### src/rtl/steer_en_pkg.sv
// Shared types and default limits for the rider-detect / steer-enable controller.
package steer_en_pkg;

    typedef enum logic [1:0] {
        IDLE     = 2'd0,
        SETTLE   = 2'd1,
        STEER    = 2'd2,
        DISMOUNT = 2'd3
    } state_t;

    localparam int unsigned DEF_MIN_RIDER_WT    = 'h200;
    localparam int unsigned DEF_HYST            = 'h020;
    localparam int unsigned DEF_SETTLE_CYC      = 65_000_000;
    localparam int unsigned DEF_GRACE_CYC       = 12_500_000;
    localparam int unsigned DEF_FAST_SETTLE_CYC = 16;

    function automatic int unsigned max_u(input int unsigned a, input int unsigned b);
        return (a > b) ? a : b;
    endfunction

endpackage

### src/rtl/steer_tmr.sv
// Settle/grace timer: clears on clr, otherwise counts up and saturates at limit.
module steer_tmr
    import steer_en_pkg::*;
#(
    parameter int unsigned CNT_W = 8
) (
    input  logic             clk,
    input  logic             rst,
    input  logic             clr,
    input  logic [CNT_W-1:0] limit,
    output logic             full
);

    logic [CNT_W-1:0] cnt_q;
    logic [CNT_W-1:0] cnt_d;

    // Clamp rather than hold, so a limit that shrinks mid-count still reaches full.
    always_comb begin
        cnt_d = cnt_q;
        if (clr) begin
            cnt_d = '0;
        end else if (cnt_q < limit) begin
            cnt_d = cnt_q + 1'b1;
        end else begin
            cnt_d = limit;
        end
    end

    always_ff @(posedge clk) begin
        if (rst) begin
            cnt_q <= '0;
        end else begin
            cnt_q <= cnt_d;
        end
    end

    assign full = (cnt_q == limit);

endmodule

### src/rtl/steer_en_ctrl.sv
// Rider-detect and steer-enable controller with settle timer.
// Define STEER_GRACE_EN to add the DISMOUNT grace state between STEER and IDLE.
module steer_en_ctrl
    import steer_en_pkg::*;
#(
    parameter int unsigned LOAD_W          = 12,
    parameter int unsigned MIN_RIDER_WT    = DEF_MIN_RIDER_WT,
    parameter int unsigned HYST            = DEF_HYST,
    parameter int unsigned SETTLE_CYC      = DEF_SETTLE_CYC,
    parameter int unsigned FAST_SETTLE_CYC = DEF_FAST_SETTLE_CYC,
    parameter int unsigned GRACE_CYC       = DEF_GRACE_CYC
) (
    input  logic              clk,
    input  logic              rst,
    input  logic              fast_sim,
    input  logic [LOAD_W-1:0] lft_load,
    input  logic [LOAD_W-1:0] rght_load,
    output logic              en_steer,
    output logic              rider_off,
    output logic              rider_on,
    output logic [1:0]        state_o
);

    localparam int unsigned SUM_W = LOAD_W + 1;
    localparam int unsigned CNT_W = $clog2(max_u(SETTLE_CYC, GRACE_CYC) + 1);
    localparam logic [SUM_W-1:0] THR_HI = SUM_W'(MIN_RIDER_WT + HYST);
    localparam logic [SUM_W-1:0] THR_LO = SUM_W'(MIN_RIDER_WT - HYST);

    state_t             state_q, state_d;
    logic               en_steer_q, rider_off_q, rider_on_q;
    logic               off_d, on_d, clr_tmr, tmr_full;
    logic [CNT_W-1:0]   limit;

    logic [SUM_W-1:0]        sum, sum_q4, thr15;
    logic signed [SUM_W-1:0] diff_s;
    logic [LOAD_W-1:0]       absdiff;
    logic                    sum_gt_min, sum_lt_min, diff_gt_1_4, diff_gt_15_16;

    assign sum     = {1'b0, lft_load} + {1'b0, rght_load};
    assign diff_s  = signed'({1'b0, lft_load}) - signed'({1'b0, rght_load});
    assign absdiff = diff_s[SUM_W-1] ? LOAD_W'(-diff_s) : LOAD_W'(diff_s);
    assign sum_q4  = sum >> 2;
    assign thr15   = (sum >> 4) * SUM_W'(15);

    assign sum_gt_min    = (sum > THR_HI);
    assign sum_lt_min    = (sum < THR_LO);
    assign diff_gt_1_4   = ({1'b0, absdiff} > sum_q4);
    assign diff_gt_15_16 = ({1'b0, absdiff} > thr15);

    always_comb begin
        limit = CNT_W'(SETTLE_CYC);
        if (fast_sim) begin
            limit = CNT_W'(FAST_SETTLE_CYC);
        end
`ifdef STEER_GRACE_EN
        else if (state_q == DISMOUNT) begin
            limit = CNT_W'(GRACE_CYC);
        end
`endif
    end

    steer_tmr #(.CNT_W(CNT_W)) u_tmr (
        .clk   (clk),
        .rst   (rst),
        .clr   (clr_tmr),
        .limit (limit),
        .full  (tmr_full)
    );

    always_comb begin
        state_d = state_q;
        clr_tmr = 1'b0;
        off_d   = 1'b0;
        on_d    = 1'b0;
        case (state_q)
            IDLE: begin
                if (sum_gt_min) begin
                    state_d = SETTLE;
                    clr_tmr = 1'b1;
                end
            end
            SETTLE: begin
                if (sum_lt_min) begin
                    state_d = IDLE;
                    off_d   = 1'b1;
                end else if (diff_gt_1_4) begin
                    clr_tmr = 1'b1;
                end else if (tmr_full) begin
                    state_d = STEER;
                    on_d    = 1'b1;
                end
            end
            STEER: begin
                if (sum_lt_min) begin
`ifdef STEER_GRACE_EN
                    state_d = DISMOUNT;
                    clr_tmr = 1'b1;
`else
                    state_d = IDLE;
                    off_d   = 1'b1;
`endif
                end else if (diff_gt_15_16) begin
                    state_d = SETTLE;
                    clr_tmr = 1'b1;
                end
            end
`ifdef STEER_GRACE_EN
            // The hysteresis band keeps counting here; only a clear re-mount cancels.
            DISMOUNT: begin
                if (sum_gt_min) begin
                    state_d = STEER;
                end else if (tmr_full) begin
                    state_d = IDLE;
                    off_d   = 1'b1;
                end
            end
`endif
            default: state_d = IDLE;
        endcase
    end

    always_ff @(posedge clk) begin
        if (rst) begin
            state_q     <= IDLE;
            en_steer_q  <= 1'b0;
            rider_off_q <= 1'b0;
            rider_on_q  <= 1'b0;
        end else begin
            state_q     <= state_d;
            en_steer_q  <= (state_d == STEER) || (state_d == DISMOUNT);
            rider_off_q <= off_d;
            rider_on_q  <= on_d;
        end
    end

    assign en_steer  = en_steer_q;
    assign rider_off = rider_off_q;
    assign rider_on  = rider_on_q;
    assign state_o   = state_q;

endmodule

### config.mk
export PLATFORM = asap7
export DESIGN_NAME = steer_en_ctrl
export DESIGN_NICKNAME = d
export VERILOG_FILES = /design/src/rtl/steer_en_pkg.sv /design/src/rtl/steer_tmr.sv /design/src/rtl/steer_en_ctrl.sv
export SDC_FILE = /design/constraint.sdc
export NUM_CORES = 1
export LEC_CHECK = 0
export BUFFER_PORTS_ARGS = -buffer_cell BUFx4_ASAP7_75t_R
export CAP_MARGIN = 20
export CORE_MARGIN = 1
export CORE_UTILIZATION = 65
export CORNER = TC
export DETAILED_ROUTE_END_ITERATION = 8
export PLACE_DENSITY = 0.94
export SYNTH_ARGS = -nofsm -noshare
export SYNTH_HDL_FRONTEND = slang
export SYNTH_HIERARCHICAL = 1
export SYNTH_MINIMUM_KEEP_SIZE = 0
export SYNTH_SLANG_ARGS = --single-unit
### constraint.sdc
# times in ps, capacitances in fF
create_clock -name clk -period 1482 [get_ports clk]
set_clock_uncertainty 15 [all_clocks]
set_input_delay 74.1 -clock clk [delete_from_list [all_inputs] [get_ports clk]]
set_output_delay 74.1 -clock clk [all_outputs]
set_load 1 [all_outputs]
==> reports/results.txt <==
Launch point of the critical path: rght_load[1]. After synthesis the netlist holds a flip-flop and latch count of 30. The summed instance area of the synthesized netlist was 75.7 sq um; the placed wire-length estimate after detailed placement was 1.09 mm. Setup repair after global routing left no endpoint under its margin.

Internal power of the cells: 0.150 mW. Post-CTS timing repair inserted 0 buffers for setup. The initialized floorplan defines 39 standard-cell rows.

Counting every sink on the clock net gives 30. The total buffers and inverters traversed by the critical path is 7, and the transition at the pin with the smallest max-transition slack is 136 ps. The area growth from synthesis to layout is 8.42%, and the quantity of gates resized following cts is 0. Entering global routing, the biggest net connects 48 pins.

The worst register-to-register path has a depth of 7. For this design, the slowest cell found on the critical path is FAx1_ASAP7_75t_R. The initial core utilization was 66.9%. The overall overflow remaining after global route was 0; the width of the die was 12.8 um.

The number of ports placed on the die boundary was 32. The number of distinct library cells after synthesis came out at 48. Kind of cell adding the most delay to the critical path: adder cells.

At the worst endpoint, the arrival time is 1044 ps. The largest stage delay on the critical path was 86 ps; the wire length reported by the detailed router was 1.34 mm. The average cell area after synthesis works out to 0.120 sq um. For this design the total switching power over the nets is 0.113 mW. The run finished with clean final reports. The overall global routing resource usage is 9.87%, and the clock period minus final worst setup slack is 1008 ps. After detailed routing, the M3 layer carries 720 um of wire. After detailed routing, the M4 layer carries 129 um of wire. The areal power density over the cells is 3200 nW/um^2, and the gate count of the mapped netlist is 631. The worst register-to-register path begins at u_tmr/cnt_q[1]$_SDFF_PP0_.

The logs give 0 for the DRC violation count after routing and 57.6% for the max-slew headroom at the worst pin. The die height was 12.8 um; the highest ir drop seen on vdd was 2.14 mV. The fraction of power consumed by combinational cells is 83.0%, and the clock tree buffer depth is 2.

Buffers inserted to repair hold after CTS numbered 0. The final critical path takes up 68.0% of the cycle. The tools report the number of global-route vias before repair as 5249. The root buffer cell chosen for the clock tree is BUFx4_ASAP7_75t_R. Data on the critical path is required at its endpoint by 1518 ps. The start point of the worst hold path was rst. The worst setup path is captured at a flop.

On the final layout, the worst hold slack is 48.6 ps. In this run the worst path has a maximum fanout of 46. After the first detailed-routing iteration, the DRC count stood at 150. Summed over all failing endpoints, the final setup total negative slack is 0 ps.

The number of H-tree levels was 2. Routed length per instance: 1.75 um. Ratio of routed vias to standard cells: 7.50. Of the total power, the share spent switching nets is 43.1%. The count of nets left with antenna violations once routing finished came out at 0. Maximum clock frequency: 0.992 GHz. The category of the most critical setup path is in2reg. The area of the die came out at 164 sq um.

The clock latency on the worst-skew pair came out at 54 ps. Yosys printed 33 warnings. The worst setup path is launched from a primary input. The final layout contains 726 nets. At the end of routability-driven placement, the weighted congestion stood at 0.587.

Number of failing hold endpoints at the final stage: 0. Counting the buffers created by CTS gives 5. Among all flip-flop cells after synthesis, the most frequent one is DFFHQNx1_ASAP7_75t_R. By instance count, the leading cell after synthesis is XNOR2x2_ASAP7_75t_R.

The run gives 0 as the final-report max-slew violation count. Sequential cells account for 9.7% of the total power. After clock tree synthesis, the clock-pin slew on the worst setup and hold paths is 19 ps.

Of the cells placed in the final design, the portion with a size suffix greater than 1 is 44.8%. The clock share of power came out at 7.3%. The first detailed-routing pass ran for 4 iterations. For the sequential area share after synthesis, the log shows 11.6%. Summed over its instances, the top area cell type makes up 12.9% of the synthesized netlist area. Class of the worst hold path: in2reg. The area of the core came out at 113 sq um.

The detailed router put a total of 478 um of wire on M2. Max-cap violations in this run came to 0. The leakage component of the power was 65.6 nW. Counting instances in the post-synthesis netlist gives the leading cell types as XNOR2x2_ASAP7_75t_R, INVx1_ASAP7_75t_R, AND3x1_ASAP7_75t_R, NAND2x1_ASAP7_75t_R, AND2x2_ASAP7_75t_R.

The count of buffers from port buffering was 31; the detailed-route via count was 5736. The number of cells on the critical path was 28; the count of final setup violators was 0. TritonCTS built the clock tree. For the global-route wire length before repair, the log shows 2.23 mm. Sorting the synthesized cells by area gives the leading types as XNOR2x2_ASAP7_75t_R, DFFHQNx1_ASAP7_75t_R, XOR2x2_ASAP7_75t_R, MAJx2_ASAP7_75t_R, AND3x1_ASAP7_75t_R. The cell count of the worst hold path was 3; the fraction of registers with async set/reset was 0%.

The repair_antennas step left the layout with diodes totalling 0. The cell type contributing the most total cell area after synthesis was XNOR2x2_ASAP7_75t_R.
## final cells by class
type                            count  area (sq um)
Sequential cell                    30          8.75
Tie cell                           37          1.62
Timing Repair Buffer               34          3.43
Fill cell                         569          31.1
Multi-Input combinational cell    530          63.0
Clock buffer                        8         0.904
Inverter                           48          2.11
Tap cell                           78          2.27
## path summary, 6_finish.rpt
kind | slack (ps) | endpoint
worst min-delay path | 49 | rider_on$_SDFF_PP0_
worst max-delay path | 474 | u_tmr/cnt_q[8]$_SDFF_PP0_
worst min register to register | 74 | rider_on$_SDFF_PP0_
worst max register to register | 1047 | u_tmr/cnt_q[24]$_SDFF_PP0_
## power groups by stage
stage	sequential [mW]	combinational (mW)	clock, mW
after floorplan	0.0261	0.202	0
after global placement	0.0265	0.214	0
after detailed placement	0.0265	0.218	0
after CTS	0.0255	0.218	0.0191
after global routing	0.0255	0.228	0.0201
final	0.0255	0.218	0.0191
## metrics by stage
| stage | cell area (sq um) | std cells | setup WS, ps | util, % | total power, mW |
|---|---|---|---|---|---|
| 6_report | 82.1 | 765 | 474 | 72.5 | 0.263 |
| 5_1_grt | 82.1 | 765 | 439 | 72.5 | 0.273 |
| 4_1_cts | 82.1 | 765 | 485 | 72.5 | 0.263 |
| 3_5_place_dp | 81.2 | 757 | 429 | 71.7 | 0.245 |
| 3_3_place_gp | 81.2 | 757 | 452 | 71.7 | 0.240 |
| 2_1_floorplan | 77.3 | 667 | 523 | - | 0.228 |
## worst register-to-register path: cells and delay by family, from the launching register on
family | cells | stage delay (ps)
flops | 1 | 76
simple gates | 5 | 272
compound gates | 1 | 20
xor+xnor | 1 | 41
## routing by layer
layer	vias to the layer above	global-route usage [%]	share of wire [%]
M7	-	0	0
M1	2287	-	-
M5	0	1.10	0.90
M2	3101	22.7	36
M3	325	21.8	54
M4	23	1.75	9.6
M6	0	0	0
## state kept, by name (all words and copies together), names as in the netlist
register     cells
u_tmr/cnt_q     26
rider_off        1
state_o          2
rider_on         1
## kinds of logic (layout without fill, tap and decap cells)
group | Yosys count | count (layout) | share of synthesized area, %
flip-flops | 30 | 30 | 11.6
AO/OA/AOI/OAI | 144 | 144 | 23.7
buffers and inverters | 70 | 90 | 5.18
other | 1 | 37 | 0.0578
adder cells (fa/ha/maj) | 44 | 44 | 8.88
XOR/XNOR | 97 | 97 | 20.6
AND/OR/NAND/NOR | 245 | 245 | 29.9
## cell usage in the layout, fill, tap and decap left out, drive strengths merged, types with 2 or more instances in the layout
cell type,count
BUF,42
XOR2,33
NAND2,43
OAI22,2
OA31,4
TIELO,37
INV,48
OA21,20
OR4,16
OR5,6
AO21,38
AND3,44
MAJ,31
AOI21,10
NOR2,11
AO22,7
FA,13
AO211,3
XNOR2,64
DFFHQN,30
OA211,17
NAND3,3
AO31,4
OR2,34
AO221,2
OAI21,11
AND2,39
NOR3,3
AOI211,3
OA33,3
AOI22,3
AOI221,3
OR3,26
AND5,3
AO32,3
AND4,17
OA22,9
(Power assumes the default switching activity.)
